==> src/rtl/cpu_io_if.sv <==
// cpu_io_if: CPU-side operand handshake and output capture signals
interface cpu_io_if;
  logic       cpu_in_req;
  logic       cpu_out_strobe;
  logic [7:0] cpu_nout;
  logic       cpu_halt;
  logic [7:0] nin;
  logic       enter;
  modport master (output cpu_in_req, cpu_out_strobe, cpu_nout, cpu_halt, input nin, enter);
  modport slave (input cpu_in_req, cpu_out_strobe, cpu_nout, cpu_halt, output nin, enter);
endinterface

==> src/rtl/cpu_io_host.sv <==
// cpu_io_host: operand FIFO feeding a CPU input handshake, plus CPU output capture
module cpu_io_host #(
  parameter int DEPTH = 4
) (
  input  logic                   clk,
  input  logic                   rst_n,
  cpu_io_if.slave                cpu,
  input  logic                   push,
  input  logic [7:0]             push_data,
  output logic [7:0]             out_last,
  output logic [7:0]             out_count,
  output logic [$clog2(DEPTH):0] count,
  output logic                   empty,
  output logic                   full,
  output logic                   overflow,
  output logic                   halted
);
  localparam int AW = $clog2(DEPTH);
  typedef enum logic [1:0] {IDLE, PRESENT, RELEASE, HALTED} state_t;
  state_t state, nxt;
  logic [7:0] mem [DEPTH];
  logic [AW-1:0] wp, rp;
  logic pop, wr;
  assign empty = count == '0;
  assign full = count == (AW+1)'(DEPTH);
  assign wr = push && (!full || pop);
  always_comb begin
    nxt = state;
    pop = 1'b0;
    case (state)
      IDLE:    nxt = (cpu.cpu_in_req && !empty) ? PRESENT : IDLE;
      PRESENT: begin
        nxt = cpu.cpu_in_req ? PRESENT : RELEASE;
        pop = !cpu.cpu_in_req && !cpu.cpu_halt;
      end
      RELEASE: nxt = IDLE;
      default: nxt = HALTED;
    endcase
    if (cpu.cpu_halt) nxt = HALTED;
  end
  // nin keeps its latched operand across PRESENT and is zero everywhere else
  always_ff @(posedge clk or negedge rst_n) begin
    if (!rst_n) begin
      state     <= IDLE;
      wp        <= '0;
      rp        <= '0;
      count     <= '0;
      cpu.nin   <= '0;
      cpu.enter <= 1'b0;
      out_last  <= '0;
      out_count <= '0;
      overflow  <= 1'b0;
      halted    <= 1'b0;
    end else begin
      state     <= nxt;
      cpu.enter <= nxt == PRESENT;
      cpu.nin   <= (nxt == PRESENT) ? ((state == PRESENT) ? cpu.nin : mem[rp]) : 8'h00;
      halted    <= nxt == HALTED;
      if (wr) wp <= wp + 1'b1;
      if (pop) rp <= rp + 1'b1;
      count     <= count + (AW+1)'(wr) - (AW+1)'(pop);
      overflow  <= overflow | (push && full && !pop);
      if (cpu.cpu_out_strobe) begin
        out_last  <= cpu.cpu_nout;
        out_count <= out_count + {7'd0, out_count != 8'hFF};
      end
    end
  end
  always_ff @(posedge clk) begin
    if (wr) mem[wp] <= push_data;
  end
endmodule

==> src/flat_wrapper.sv <==
// flat-port wrapper written by rule: the top's interface ports become plain ports
module cpu_io_host_flat 
#(
  parameter int DEPTH = 4
)
  (clk, rst_n, push, push_data, out_last, out_count, count, empty, full, overflow, halted, cpu_cpu_in_req, cpu_cpu_out_strobe, cpu_cpu_nout, cpu_cpu_halt, cpu_nin, cpu_enter);
  cpu_io_if cpu_i ();
  input  logic clk;
  input  logic rst_n;
  input  logic push;
  input  logic [7:0] push_data;
  output logic [7:0] out_last;
  output logic [7:0] out_count;
  output logic [$clog2(DEPTH):0] count;
  output logic empty;
  output logic full;
  output logic overflow;
  output logic halted;
  input wire logic [$bits(cpu_i.cpu_in_req)-1:0] cpu_cpu_in_req;
  input wire logic [$bits(cpu_i.cpu_out_strobe)-1:0] cpu_cpu_out_strobe;
  input wire logic [$bits(cpu_i.cpu_nout)-1:0] cpu_cpu_nout;
  input wire logic [$bits(cpu_i.cpu_halt)-1:0] cpu_cpu_halt;
  output wire logic [$bits(cpu_i.nin)-1:0] cpu_nin;
  output wire logic [$bits(cpu_i.enter)-1:0] cpu_enter;
  assign cpu_i.cpu_in_req = cpu_cpu_in_req;
  assign cpu_i.cpu_out_strobe = cpu_cpu_out_strobe;
  assign cpu_i.cpu_nout = cpu_cpu_nout;
  assign cpu_i.cpu_halt = cpu_cpu_halt;
  assign cpu_nin = cpu_i.nin;
  assign cpu_enter = cpu_i.enter;
  cpu_io_host #(.DEPTH(DEPTH)) u_core (.clk(clk), .rst_n(rst_n), .cpu(cpu_i), .push(push), .push_data(push_data), .out_last(out_last), .out_count(out_count), .count(count), .empty(empty), .full(full), .overflow(overflow), .halted(halted));
endmodule
==> config.mk <==
export PLATFORM = ihp-sg13g2
export DESIGN_NAME = cpu_io_host_flat
export DESIGN_NICKNAME = d
export VERILOG_FILES = /design/src/rtl/cpu_io_if.sv /design/src/rtl/cpu_io_host.sv /design/src/flat_wrapper.sv
export SDC_FILE = /design/constraint.sdc
export NUM_CORES = 1
export LEC_CHECK = 0
export ABC_CLOCK_PERIOD_IN_PS = 1200
export BUFFER_PORTS_ARGS = -buffer_cell sg13g2_buf_2
export CAP_MARGIN = 30
export CORE_MARGIN = 20
export CORE_UTILIZATION = 38
export CTS_CLUSTER_DIAMETER = 120
export DETAILED_ROUTE_END_ITERATION = 8
export HOLD_SLACK_MARGIN = 0.12
export PLACE_DENSITY_LB_ADDON = 0.15
export RECOVER_POWER = 100
export SKIP_CTS_REPAIR_TIMING = 1
export SYNTH_ARGS = -nofsm -noshare
export SYNTH_HDL_FRONTEND = slang
export SYNTH_SLANG_ARGS = --single-unit
export TNS_END_PERCENT = 1
==> constraint.sdc <==
create_clock -name clk -period 1.2 [get_ports clk]
set_input_delay 0.24 -clock clk [delete_from_list [all_inputs] [get_ports clk]]
set_output_delay 0.24 -clock clk [all_outputs]
set_load 0.01 [all_outputs]
==> ihp-sg13g2_excerpts/config.mk <==
# Some lines of ihp-sg13g2/config.mk
# A value set with ?= is a default, which the design's own settings replace.
export DONT_USE_CELLS += \
sg13g2_lgcp_1 \
sg13g2_sighold \
sg13g2_slgcp_1 \
sg13g2_dfrbp_2
export IO_PLACER_V ?= Metal2
export IO_PLACER_H ?= Metal3
export CORE_MARGIN ?= 17.5
export PLACE_DENSITY ?= 0.65
export MIN_ROUTING_LAYER    ?= Metal2
export MAX_ROUTING_LAYER    ?= Metal5
==> ihp-sg13g2_excerpts/tech.lef <==
# Some lines of ihp-sg13g2/lef/sg13g2_tech.lef
LAYER Metal1
  TYPE ROUTING ;
  DIRECTION HORIZONTAL ;
  PITCH 0.42 ;
  WIDTH 0.16 ;
END Metal1
LAYER Metal2
  TYPE ROUTING ;
  DIRECTION VERTICAL ;
  PITCH 0.48 ;
  WIDTH 0.20 ;
END Metal2
LAYER Metal3
  TYPE ROUTING ;
  DIRECTION HORIZONTAL ;
  PITCH 0.42 ;
  WIDTH 0.20 ;
END Metal3
LAYER Metal4
  TYPE ROUTING ;
  DIRECTION VERTICAL ;
  PITCH 0.48 ;
  WIDTH 0.20 ;
END Metal4
LAYER Metal5
  TYPE ROUTING ;
  DIRECTION HORIZONTAL ;
  PITCH 0.42 ;
  WIDTH 0.20 ;
END Metal5
# Some lines of ihp-sg13g2/lef/sg13g2_stdcell.lef
SITE CoreSite
  CLASS CORE ;
  SIZE 0.48 BY 3.78 ;
END CoreSite
==> ihp-sg13g2_excerpts/setRC.tcl <==
# Some lines of ihp-sg13g2/setRC.tcl
# Resistance in kohm and capacitance in pF, per um of wire. Final timing uses extracted values instead.
set_layer_rc -layer Metal2 -resistance 2.53519E-03 -capacitance 1.69121E-04
set_layer_rc -layer Metal3 -resistance 1.54329E-03 -capacitance 1.82832E-04
set_layer_rc -layer Metal4 -resistance 6.31424E-04 -capacitance 1.66454E-04
set_layer_rc -layer Metal5 -resistance 6.84051E-04 -capacitance 8.57431E-05
set_wire_rc -signal -resistance 2.07259E-03 -capacitance 1.73072E-04
set_wire_rc -clock -resistance 2.48603E-03 -capacitance 1.44812E-04
==> ihp-sg13g2_excerpts/cells.lib <==
/* An excerpt, not the whole library; the values are those that the flow read. Cells: for some kinds
   of gate, the type with the most total area after synthesis of the first run. It also covers part
   of the worst setup path after layout of the first run. Delay tables are given for some arcs of
   that path, cut to the rows and columns near its slews and loads. Where several tables fit an
   arc's edges, the slowest sets its delay; tables that set no delay on this path are left out.
   Other cells, attributes and tables are omitted. */
/* ihp-sg13g2/lib/sg13g2_stdcell_typ_1p20V_25C.lib */
library (sg13g2_stdcell_typ_1p20V_25C) {
  delay_model : table_lookup;
  capacitive_load_unit (1,pf);
  leakage_power_unit : "1pW";
  time_unit : "1ns";
  voltage_unit : "1V";
  input_threshold_pct_fall : 50;
  input_threshold_pct_rise : 50;
  nom_temperature : 25;
  nom_voltage : 1.2;
  output_threshold_pct_fall : 50;
  output_threshold_pct_rise : 50;
  slew_lower_threshold_pct_fall : 20;
  slew_lower_threshold_pct_rise : 20;
  slew_upper_threshold_pct_fall : 80;
  slew_upper_threshold_pct_rise : 80;
  operating_conditions (sg13g2_stdcell_typ_1p20V_25C) {
    process : 1;
    temperature : 25;
    voltage : 1.2;
  }
  lu_table_template (TIMING_DELAY_7x7ds1) {
    variable_1 : input_net_transition;
    variable_2 : total_output_net_capacitance;
  }
  cell (sg13g2_a221oi_1) {
    area : 14.5152;
    cell_leakage_power : 157.856;
    pin (Y) {
      direction : "output";
      function : "!((A1*A2)+(B1*B2)+C1)";
      max_capacitance : 0.3;
    }
    pin (A1) {
      direction : "input";
      capacitance : 0.00296655;
    }
    pin (A2) {
      direction : "input";
      capacitance : 0.00300247;
    }
    pin (B1) {
      direction : "input";
      capacitance : 0.00292453;
    }
    pin (B2) {
      direction : "input";
      capacitance : 0.00302059;
    }
    pin (C1) {
      direction : "input";
      capacitance : 0.0028559;
    }
  }
  cell (sg13g2_dfrbpq_1) {
    area : 48.9888;
    cell_leakage_power : 510.516;
    pin (Q) {
      direction : "output";
      function : "IQ";
      max_capacitance : 0.3;
    }
    pin (CLK) {
      direction : "input";
      capacitance : 0.00276968;
    }
    pin (D) {
      direction : "input";
      capacitance : 0.00141962;
    }
    pin (RESET_B) {
      direction : "input";
      capacitance : 0.00508666;
    }
    ff (IQ,IQN) {
      clear : "RESET_B'";
      clocked_on : "CLK";
      next_state : "D";
    }
  }
  cell (sg13g2_dlygate4sd3_1) {
    area : 16.3296;
    pin (X) {
      direction : "output";
      function : "A";
      max_capacitance : 0.3;
      timing () {
        related_pin : "A";
        timing_sense : positive_unate;
        timing_type : combinational;
        cell_fall (TIMING_DELAY_7x7ds1) {
          index_1 ("0.0186, 0.0966, 0.174");
          index_2 ("0.001, 0.0234");
          values ( \
            "0.35893, 0.437052", \
            "0.402075, 0.480173", \
            "0.438218, 0.516379" \
          );
        }
      }
    }
    pin (A) {
      direction : "input";
      capacitance : 0.00150175;
    }
  }
  cell (sg13g2_mux2_1) {
    area : 18.144;
    cell_leakage_power : 246.339;
    pin (X) {
      direction : "output";
      function : "(!S*A0)+(S*A1)";
      max_capacitance : 0.3;
      timing () {
        related_pin : "S";
        timing_sense : negative_unate;
        timing_type : combinational;
        when : "(A0 * !A1)";
        cell_fall (TIMING_DELAY_7x7ds1) {
          index_1 ("0.0186, 0.0966");
          index_2 ("0.001, 0.0234, 0.039");
          values ( \
            "0.138607, 0.204684, 0.240811", \
            "0.171992, 0.237997, 0.274246" \
          );
        }
      }
    }
    pin (A0) {
      direction : "input";
      capacitance : 0.00278055;
    }
    pin (A1) {
      direction : "input";
      capacitance : 0.00288461;
    }
    pin (S) {
      direction : "input";
      capacitance : 0.00505031;
    }
  }
  cell (sg13g2_nand2b_1) {
    area : 9.072;
    cell_leakage_power : 128.618;
    pin (Y) {
      direction : "output";
      function : "!(!A_N*B)";
      max_capacitance : 0.3;
    }
    pin (A_N) {
      direction : "input";
      capacitance : 0.00224218;
    }
    pin (B) {
      direction : "input";
      capacitance : 0.00302537;
    }
  }
  cell (sg13g2_nor4_2) {
    area : 21.7728;
    pin (Y) {
      direction : "output";
      function : "!(A+B+C+D)";
      max_capacitance : 0.6;
      timing () {
        related_pin : "D";
        timing_sense : negative_unate;
        timing_type : combinational;
        cell_rise (TIMING_DELAY_7x7ds1) {
          index_1 ("0.0186, 0.0966");
          index_2 ("0.001, 0.0468");
          values ( \
            "0.0622659, 0.339914", \
            "0.0865372, 0.365531" \
          );
        }
      }
    }
    pin (A) {
      direction : "input";
      capacitance : 0.00575888;
    }
    pin (B) {
      direction : "input";
      capacitance : 0.00571716;
    }
    pin (C) {
      direction : "input";
      capacitance : 0.00567206;
    }
    pin (D) {
      direction : "input";
      capacitance : 0.00553397;
    }
  }
  cell (sg13g2_xnor2_1) {
    area : 14.5152;
    pin (Y) {
      direction : "output";
      function : "!(A^B)";
      max_capacitance : 0.3;
      timing () {
        related_pin : "B";
        timing_sense : positive_unate;
        timing_type : combinational;
        when : "A";
        cell_fall (TIMING_DELAY_7x7ds1) {
          index_1 ("0.0186, 0.0966");
          index_2 ("0.001, 0.0234");
          values ( \
            "0.0719399, 0.16319", \
            "0.103958, 0.197621" \
          );
        }
      }
    }
    pin (A) {
      direction : "input";
      capacitance : 0.00562179;
    }
    pin (B) {
      direction : "input";
      capacitance : 0.00508831;
    }
  }
}
Cells and area after synthesis of the first run, for the excerpt's cell types
{ "synth_cell_usage": {"columns": ["cell", "n", "total_area_um2"], "rows": [
  ["dfrbpq_1", 68, 3331.2],
  ["mux2_1", 52, 943.5],
  ["nand2b_1", 13, 117.9],
  ["a221oi_1", 8, 116.1],
  ["xnor2_1", 6, 87.1],
  ["nor4_2", 1, 21.8],
  ["other types (25)", 106, 932.6],
  ["total", 254, 5550.2]
]} }

Cell delays on the worst setup path of the routed design of the first run
Loads are pin plus wire capacitance. Wire resistance can move a delay away from a plain table lookup.
{ "layout_launch": {"kind": "input to register", "port_arrival_ns": 0.2400} }
{ "layout_arcs": {"columns": ["cell", "arc", "edges", "input_wire_delay_ns", "input_slew_ns", "fanout", "output_load_pF", "cell_delay_ns"], "rows": [
  ["dlygate4sd3_1", "A -> X", "fall -> fall", 0.0000, 0.0000, 1, 0.0057, 0.3650],
  ["buf_1", "A -> X", "fall -> fall", 0.0001, 0.0443, 5, 0.0222, 0.1160],
  ["nor4_2", "D -> Y", "fall -> rise", 0.0004, 0.0770, 4, 0.0220, 0.2079],
  ["buf_2", "A -> X", "rise -> rise", 0.0004, 0.2367, 4, 0.0251, 0.1708],
  ["mux2_1", "S -> X", "rise -> fall", 0.0004, 0.0664, 1, 0.0059, 0.1735],
  ["xnor2_1", "B -> Y", "fall -> fall", 0.0000, 0.0423, 1, 0.0046, 0.0964]
]} }
{ "layout_capture": {"arrival_ns": 1.3710, "t_required_ns": 1.4144, "path_slack_ns": 0.0434} }

==> impl_metrics.toml, run 1 <==
[run_status]
status = "finished, violations left"
violations = "fanout limit"

[setup_path]
rr_startpoint = "u_core.state[0]"
critPathRequiredTime_ns = 1.41
crit_fanout = 5
path_class = "primary input to register"
reg2reg_depth = 5
crit_arrival_ns = 1.37
start_kind = "primary input"
reg2reg_to = "u_core.count[1]"
worstSetupEndpointType = "register"
regToRegSetupSlack_ns = 0.07
cp-startpoint = "cpu_cpu_halt"

[placement]
dpl-instance-area_sq_um = 6380
port_buffers = 53
dp_hpwl_microns = 7120
gp_congestion = 0.499

[timing]
whs_ns = 0.132
drv_fanout = 1
finalHoldViolations = 0
relSlewSlack_pct = 82.7
tightest_slew_ns = 0.435
finClkSkew_ns = 0.00647
clock.fmax_mhz = 865
post-route-min-period_ns = 1.16
finalSetupViolCount = 0
slew_violations = 0
period_share_pct = 96.4

[layout]
fin_nets = 413
postLayoutCellArea_sq_um = 7100
diodes = 0
drive_gt1_share_pct = 12.7
area_growth_pct = 27.9
nFillCells = 814

[floorplanning]
die-area_sq_um = 25900
well_tap_count = 0
fp.dieH_microns = 161
core_sq_um = 14100
start_util_pct = 39.3
die_w_microns = 161
fp-row-count = 31
ios = 54

[synthesis]
post_synth.cell_area_avg_sq_um = 21.9
synthCells = 254
yosysWarnings = 1
netlist_area_sq_um = 5550
ys_ff_latch = 68
yosysUniqueCellTypes = 31
synth-seq-area-share_pct = 60.0

[pwr]
p_seq_share_pct = 59.0
power_density_nw_per_um2 = 1060
p_int_mw = 6.02
p_leak_nw = 481
power.clock.fraction_pct = 22.5
irDropWorstVdd_mv = 11.4
combPwrFrac_pct = 18.5
p_sw_mw = 1.52
switching_share_pct = 20.1

[clock_tree]
htree_levels = 4
clkTransAtPathRegs_ns = 0.03
root_buffer = "buf_4"
cts_tree = "built"
clock_path_buffers = 2
cts_inserted_buffers = 17
cts_sinks = 68
clk_latency_ns = 0.33

[route]
drtIter0Drc = 83
wl_metal3_microns = 4470
dr.pass1.iters = 4
wl_metal4_microns = 146
drc = 0
vias_per_cell = 5.33
wirelength_metal2_microns = 5180
finalWirelength_microns = 9800
route.vias.total = 2137
drt-wirelength-per-cell_microns = 24.4
ant_nets = 0

[grt]
grt_pass1_vias = 2253
grt-ovfl-total = 0
antenna_found_initial = 0
grt_pass1_wl_microns = 15100
grt_max_degree = 17
track_usage_pct = 5.28

[min_path]
hold-path-endpoint = "u_core.overflow"
min_path_type = "primary input to register"
min_path_cells = 3
hp-start = "push"

[job]
maxCapViolations = 0
[routing by layer]
layer / GRT usage, % / part of all wire (%) / vias to the layer above
Metal1: - / - / 1190
Metal2: 12.9 / 53 / 916
Metal3: 8.75 / 46 / 28
Metal4: 0 / 1.5 / 3
Metal5: 0 / 0.041 / -
[registers in the layout (all words and copies together), names as in the netlist, 2 cells and up]
signal,count
u_core.rp,2
u_core.state,2
u_core.out_count,8
u_core.out_last,8
u_core.mem,32
u_core.count,3
u_core.cpu.nin,8
u_core.wp,2
[worst max-delay path, stage by stage]
cell and delay, ns:
dlygate4sd3_1 0.37, buf_1 0.12, nor4_2 0.21, buf_2 0.17, mux2_1 0.17, xnor2_1 0.10
[cells in the final DEF (no fill, tap or decap), drive strengths merged, types with 5 or more instances in the layout]
cell,count
buf,97
dfrbpq,68
nand2,8
inv,28
mux2,52
nand2b,13
a21oi,10
xnor2,6
o21ai,11
dlygate4sd3,18
nor2,15
nand3,5
nor2b,9
tiehi,32
a221oi,8
[cells in the mapped netlist]
library cell,n,area [sq um]
a21o_1,4,50.8
a21oi_1,8,72.6
a21oi_2,2,29.0
a221oi_1,8,116
a22oi_1,1,10.8
and2_1,1,9.07
and3_1,1,12.7
and4_1,1,14.5
buf_1,4,29.0
buf_2,4,36.3
buf_4,3,43.5
dfrbpq_1,68,3330
inv_1,14,76.2
inv_2,1,7.26
inv_4,1,10.9
mux2_1,52,943
nand2_1,8,58.1
nand2b_1,13,118
nand3_1,5,45.4
nand3b_1,2,25.4
nand4_1,1,10.9
nor2_1,15,109
nor2b_1,9,81.6
nor3_1,3,27.2
nor4_2,1,21.8
o21ai_1,11,99.8
or2_1,4,36.3
or4_1,1,14.5
tiehi,1,7.26
xnor2_1,6,87.1
xor2_1,1,14.5
[power by group through the flow]
stage                     clock network (mW)  registers [mW]  logic, mW
final                                   1.69            4.45       1.39
after global routing                    1.83            4.52       1.53
after CTS                               1.73            4.45       1.41
after detailed placement                   0            4.48       1.39
after global placement                     0            4.47       1.37
after floorplan                            0            4.42      0.956
[kinds of logic (layout without fill, tap and decap cells)]
family                    after synthesis  in the layout  synth area share (%)
DFF                                    68             68                  60.0
and+or+nand+nor                        65             65                  10.5
muxes                                  52             52                  17.0
AOI/OAI and AO/OA                      34             34                  6.83
buffers and inverters                  27            143                  3.66
xor gates and xnor gates                7              7                  1.83
other                                   1             32                 0.131
[cell type report]
class,instances,area [sq um],share of cell area (%)
clock buffer,17,392,5.52
clock inverter,12,65.3,0.920
inverter,16,98.0,1.38
multi-input combinational,158,2000,28.2
sequential,68,3330,46.9
tie,32,232,3.27
timing repair buffer,98,974,13.7
[stage by stage]
step	setup WS [ns]	setup TNS, ns	instances	power [mW]	util [%]
floorplan	0.175	0	285	5.37	-
global placement	0.0708	0	350	5.83	45.2
detailed placement	0.0474	0	350	5.87	45.2
CTS	-0.0780	-0.0780	379	7.59	48.4
global route	-0.000373	-0.000373	401	7.88	50.3
finish	0.0434	0	401	7.53	50.3
[how the worst max path moves through the flow]
| stage | slack [ns] | to |
|---|---|---|
| floorplan | 0.18 | u_core.mem[2][0] |
| global placement | 0.07 | u_core.count[1] |
| detailed placement | 0.05 | u_core.count[1] |
| CTS | -0.08 | full |
| global route | -0.0004 | u_core.mem[1][0] |
| finish | 0.04 | u_core.count[1] |
No activity file was read; power rests on OpenSTA's default activity.
==> run 2: changes to the inputs <==
Settings changed: GPL_TIMING_DRIVEN from default to 0.
==> impl_metrics.toml, run 2 (synthesized netlist as in run 1, its figures left out) <==
[placement]
dp_hpwl_microns = 7120
dpl-instance-area_sq_um = 6340
gp_congestion = 0.498
post-place-ws_ns = -0.0629
port_buffers = 52
dp.cells = 350

[floorplanning]
start_util_pct = 39.3
ios = 54
core_sq_um = 14100
well_tap_count = 0
fp.dieH_microns = 161
die_w_microns = 161
fp-row-count = 31
die-area_sq_um = 25900

[setup_path]
start_kind = "register"
path_class = "register to output pin"
regToRegSetupSlack_ns = 0.06
crit_chain = "buf_4 > nor2_2 > nand2_2 > inv_4 > buf_8"
critPathRequiredTime_ns = 0.96
reg2reg_depth = 5
critPathMaxStageDelay_ns = 0.18
rr_startpoint = "u_core.state[0]"
crit_arrival_ns = 0.91
crit_fanout = 8
worstSetupEndpointType = "output pin"
critPathSlowestCell = "dfrbpq_1"
reg2reg_to = "u_core.mem[3][2]"

[pwr]
p_leak_nw = 478
irDropWorstVdd_mv = 16.4
power_density_nw_per_um2 = 1060

[route]
drc = 0
ant_nets = 0
drt-wirelength-per-cell_microns = 25.1
vias_per_cell = 5.32
drtIter0Drc = 77
route.vias.total = 2127
dr.pass1.iters = 4
finalWirelength_microns = 10000

[clock_tree]
cts_sinks = 68
root_buffer = "buf_4"
clk_latency_ns = 0.34
htree_levels = 4
cts_tree = "built"
clkTransAtPathRegs_ns = 0.03
clock_path_buffers = 2
cts_inserted_buffers = 17

[timing]
finalHoldViolations = 0
finalSetupViolCount = 0
drv_fanout = 1
tightest_slew_ns = 0.418
clock.fmax_mhz = 867
period_share_pct = 96.2
relSlewSlack_pct = 83.3
rsz0062_at_grt = "true"
slew_violations = 0
tns_ns = 0
worst_slack_ns = 0.0460
finClkSkew_ns = 0.00263
post-route-min-period_ns = 1.15

[grt]
grt_max_degree = 17
grt_pass1_vias = 2250
grt-ovfl-total = 0
track_usage_pct = 5.47
antenna_found_initial = 0
grt_pass1_wl_microns = 15300

[layout]
regMostFlops = "u_core.mem"
post-route-util_pct = 50.7
drive_gt1_share_pct = 22.0
area_growth_pct = 29.0
final_common_cell = "dfrbpq_1"
fin_nets = 412
largest_register_ffs = 32
fin_cells = 400
layout_common_cells = "dfrbpq_1, buf_2, mux2_1, tiehi, inv_1"
diodes = 0
postLayoutCellArea_sq_um = 7160

[run_status]
status = "finished, violations left"
violations = "fanout limit"

[min_path]
min_path_type = "primary input to register"
min_path_cells = 3
hp-start = "cpu_cpu_out_strobe"
hold-path-endpoint = "u_core.out_count[2]"

[job]
maxCapViolations = 0
==> run 2: cell count changes in the layout (fill, tap and decap cells not counted) <==
cell | previous run | this run
buf_1 | 52 | 17
dlygate4sd3_1 | 18 | 17
a21oi_1 | 10 | 8
buf_8 | 19 | 18
buf_4 | 2 | 5
buf_2 | 24 | 57
a21oi_2 | 0 | 2
==> run 2: area by class of cell <==
cell class / count / area, sq um
Multi-Input combinational cell: 158 / 2020
Tie cell: 32 / 232
Sequential cell: 68 / 3330
Clock buffer: 17 / 392
Buffer: 11 / 109
Inverter: 16 / 98.0
Fill cell: 813 / 6960
Clock inverter: 12 / 65.3
Timing Repair Buffer: 86 / 914
==> run 2: worst max path at each step <==
stage	start	endpoint	slack, ns
2_1_floorplan	u_core.state[0]	u_core.mem[2][0]	0.18
3_3_place_gp	cpu_cpu_in_req	u_core.mem[3][2]	-0.04
3_5_place_dp	cpu_cpu_in_req	u_core.mem[2][4]	-0.06
4_1_cts	u_core.count[0]	full	-0.17
5_1_grt	u_core.count[0]	full	-0.04
6_report	u_core.count[0]	full	0.05
==> run 2: critical path: cells and delay by family (launching register included) <==
kind / cells / cell delay (ns)
flip-flops: 1 / 0.18
buffers and inverters: 3 / 0.23
AND/OR/NAND/NOR: 2 / 0.17
==> run 2: per-layer routing <==
metal / up-vias / wire length (microns) / track usage, %
Metal4: 0 / 38 / 0.0176
Metal3: 10 / 4570 / 8.71
Metal2: 935 / 5410 / 13.8
Metal5: - / 0 / 0
Metal1: 1182 / - / -
==> run 2: power by group <==
part / total [mW] / internal, mW / switching [mW]
combinational: 1.45 / 0.914 / 0.540
clock: 1.69 / 1.03 / 0.652
sequential: 4.43 / 4.11 / 0.325
total: 7.57 / 6.05 / 1.52
==> run 2: stage by stage <==
step           hold slack [ns]  power (mW)
6_report                 0.146        7.57
5_1_grt                  0.143        7.94
4_1_cts                 0.0811        7.55
3_5_place_dp             0.281        5.83
3_3_place_gp             0.276        5.78
2_1_floorplan            0.276        5.37
==> run 3: changes to the inputs <==
Settings changed: ABC_AREA from default to 1.
==> impl_metrics.toml, run 3 <==
[placement]
port_buffers = 52
dpl-instance-area_sq_um = 6380
dp_hpwl_microns = 7850
post-place-ws_ns = -0.521
dp.cells = 412
gp_congestion = 0.523

[synthesis]
ys_top_cells_by_count = "dfrbpq_1, o21ai_1, nand2_1"
synth_top_area_share_pct = 59.9
yosysUniqueCellTypes = 24
yosysMostFrequentCell = "dfrbpq_1"
synth_top_area_cell = "dfrbpq_1"
synthCells = 312
yosysWarnings = 1
ys_ff_latch = 68
post_synth.cell_area_avg_sq_um = 17.8
netlist_area_sq_um = 5560
synth_area_leaders = "dfrbpq_1, o21ai_1, nand2_1"
synthFlopType = "dfrbpq_1"
synth-seq-area-share_pct = 59.9

[layout]
multi_input_area_sq_um = 1850
diodes = 0
fin_cells = 472
nFillCells = 808
postLayoutCellArea_sq_um = 7490
area_growth_pct = 34.7
fin_nets = 484
regMostFlops = "u_core.mem"
post-route-util_pct = 53.0
largest_register_ffs = 32
drive_gt1_share_pct = 21.2
final_common_cell = "dfrbpq_1"
ff_latch_area_sq_um = 3330
layout_common_cells = "dfrbpq_1, buf_2, o21ai_1, nand2_1, inv_1"

[clock_tree]
clock_path_buffers = 2
clk_latency_ns = 0.34
clkTransAtPathRegs_ns = 0.03
cts_inserted_buffers = 17
cts_sinks = 68
root_buffer = "buf_4"
htree_levels = 4
cts_tree = "built"

[timing]
drv_fanout = 1
period_share_pct = 111
relSlewSlack_pct = 90.1
clock.fmax_mhz = 754
post-route-min-period_ns = 1.33
finalHoldViolations = 0
tightest_slew_ns = 0.249
finClkSkew_ns = 0.00351
slew_violations = 0
finalSetupViolCount = 32
worst_slack_ns = -0.127
rsz0062_at_grt = "true"

[route]
route.vias.total = 2499
drt-wirelength-per-cell_microns = 23.9
finalWirelength_microns = 11300
vias_per_cell = 5.29
drtIter0Drc = 91
ant_nets = 0
dr.pass1.iters = 4
drc = 0

[setup_path]
crit_arrival_ns = 1.53
critPathRequiredTime_ns = 1.40
start_kind = "register"
regToRegSetupSlack_ns = -0.13
reg2reg_depth = 10
path_class = "register to register"
worstSetupEndpointType = "register"
cp-startpoint = "u_core.state[0]"
rr_startpoint = "u_core.state[0]"
endpoint = "u_core.mem[1][5]"
crit_fanout = 8
reg2reg_to = "u_core.mem[1][5]"

[floorplanning]
core_sq_um = 14100
fp.dieH_microns = 161
die_w_microns = 161
start_util_pct = 39.4
fp-row-count = 31
ios = 54
well_tap_count = 0
die-area_sq_um = 25900

[pwr]
power.clock.fraction_pct = 20.7
power_density_nw_per_um2 = 1080
switching_share_pct = 24.1
p_seq_share_pct = 53.5
combPwrFrac_pct = 25.8
finalPower_mw = 8.10
p_leak_nw = 462
irDropWorstVdd_mv = 9.98
p_sw_mw = 1.95
p_int_mw = 6.15

[grt]
antenna_found_initial = 0
grt_pass1_vias = 2480
grt-ovfl-total = 0
track_usage_pct = 5.84
grt_max_degree = 17
grt_pass1_wl_microns = 16400

[job]
maxCapViolations = 0

[run_status]
status = "finished, violations left"
violations = "fanout limit, setup timing"

[min_path]
min_path_type = "primary input to register"
==> run 3: cell count changes in the layout (fill, tap and decap cells not counted), sizes merged, moves of 6 or more <==
cell,change
a221oi,-8
buf,+21
inv,+17
mux2,-44
nand2,+38
nand2b,+6
nand3,+22
nor2,-9
o21ai,+38
==> run 3: worst max-delay path: stages (launching register included) <==
cell      delay, ns
dfrbpq_2       0.22
inv_8          0.03
buf_16         0.07
nor2_2         0.05
nand3_1        0.16
a21oi_2        0.15
nand3_1        0.09
buf_4          0.13
buf_8          0.09
buf_4          0.10
o21ai_1        0.10
==> run 3: how the worst min path moves through the flow <==
| stage | start | to | slack, ns | cells after the start |
|---|---|---|---|---|
| final | push_data[5] | u_core.mem[3][5] | 0.13 | 3 |
| after global routing | push_data[4] | u_core.mem[0][4] | 0.12 | 3 |
| after CTS | cpu_cpu_nout[7] | u_core.out_last[7] | 0.09 | 2 |
| after detailed placement | u_core.overflow | u_core.overflow | 0.28 | 1 |
| after global placement | u_core.overflow | u_core.overflow | 0.27 | 1 |
| after floorplan | u_core.mem[0][6] | u_core.mem[0][6] | 0.26 | 2 |
==> run 3: area by class of cell <==
cell class                 count  share of cell area, %
inverter                      33                   2.59
clock inverter                12                  0.872
timing repair buffer         100                   15.1
sequential                    68                   44.5
clock buffer                  17                   5.23
multi-input combinational    196                   24.7
tie                           32                   3.10
buffer                        14                   3.93
==> run 3: logic make-up after synthesis <==
| logic type | after synthesis | share of synthesized area, % |
|---|---|---|
| xor+xnor | 10 | 2.61 |
| mux | 8 | 2.61 |
| compound gates | 63 | 10.4 |
| simple gates | 115 | 17.3 |
| flops | 68 | 59.9 |
| other cells | 1 | 0.131 |
| buf+inv | 47 | 7.05 |
==> run 3: stage by stage <==
stage / TNS, ns / hold WS, ns
final: -2.86 / 0.134
after global routing: -6.41 / 0.119
after CTS: -17.22 / 0.0858
after detailed placement: -16.56 / 0.278
after global placement: -4.31 / 0.274
after floorplan: 0 / 0.265
==> run 3: power by group through the flow <==
stage          sequential (mW)  combinational [mW]  clock [mW]
3_5_place_dp              4.36                1.76           0
2_1_floorplan             4.34                1.15           0
4_1_cts                   4.33                1.77        1.71
3_3_place_gp              4.34                1.67           0
5_1_grt                   4.39                2.31        1.81
6_report                  4.34                2.09        1.67
==> run 3: per-layer routing <==
layer,routed length (microns),up-vias,global-route usage (%),share of wire [%]
Metal5,0,-,0,0
Metal4,144,0,0,1.3
Metal3,5200,31,9.61,46
Metal2,5920,1113,14.3,53
Metal1,-,1355,-,-
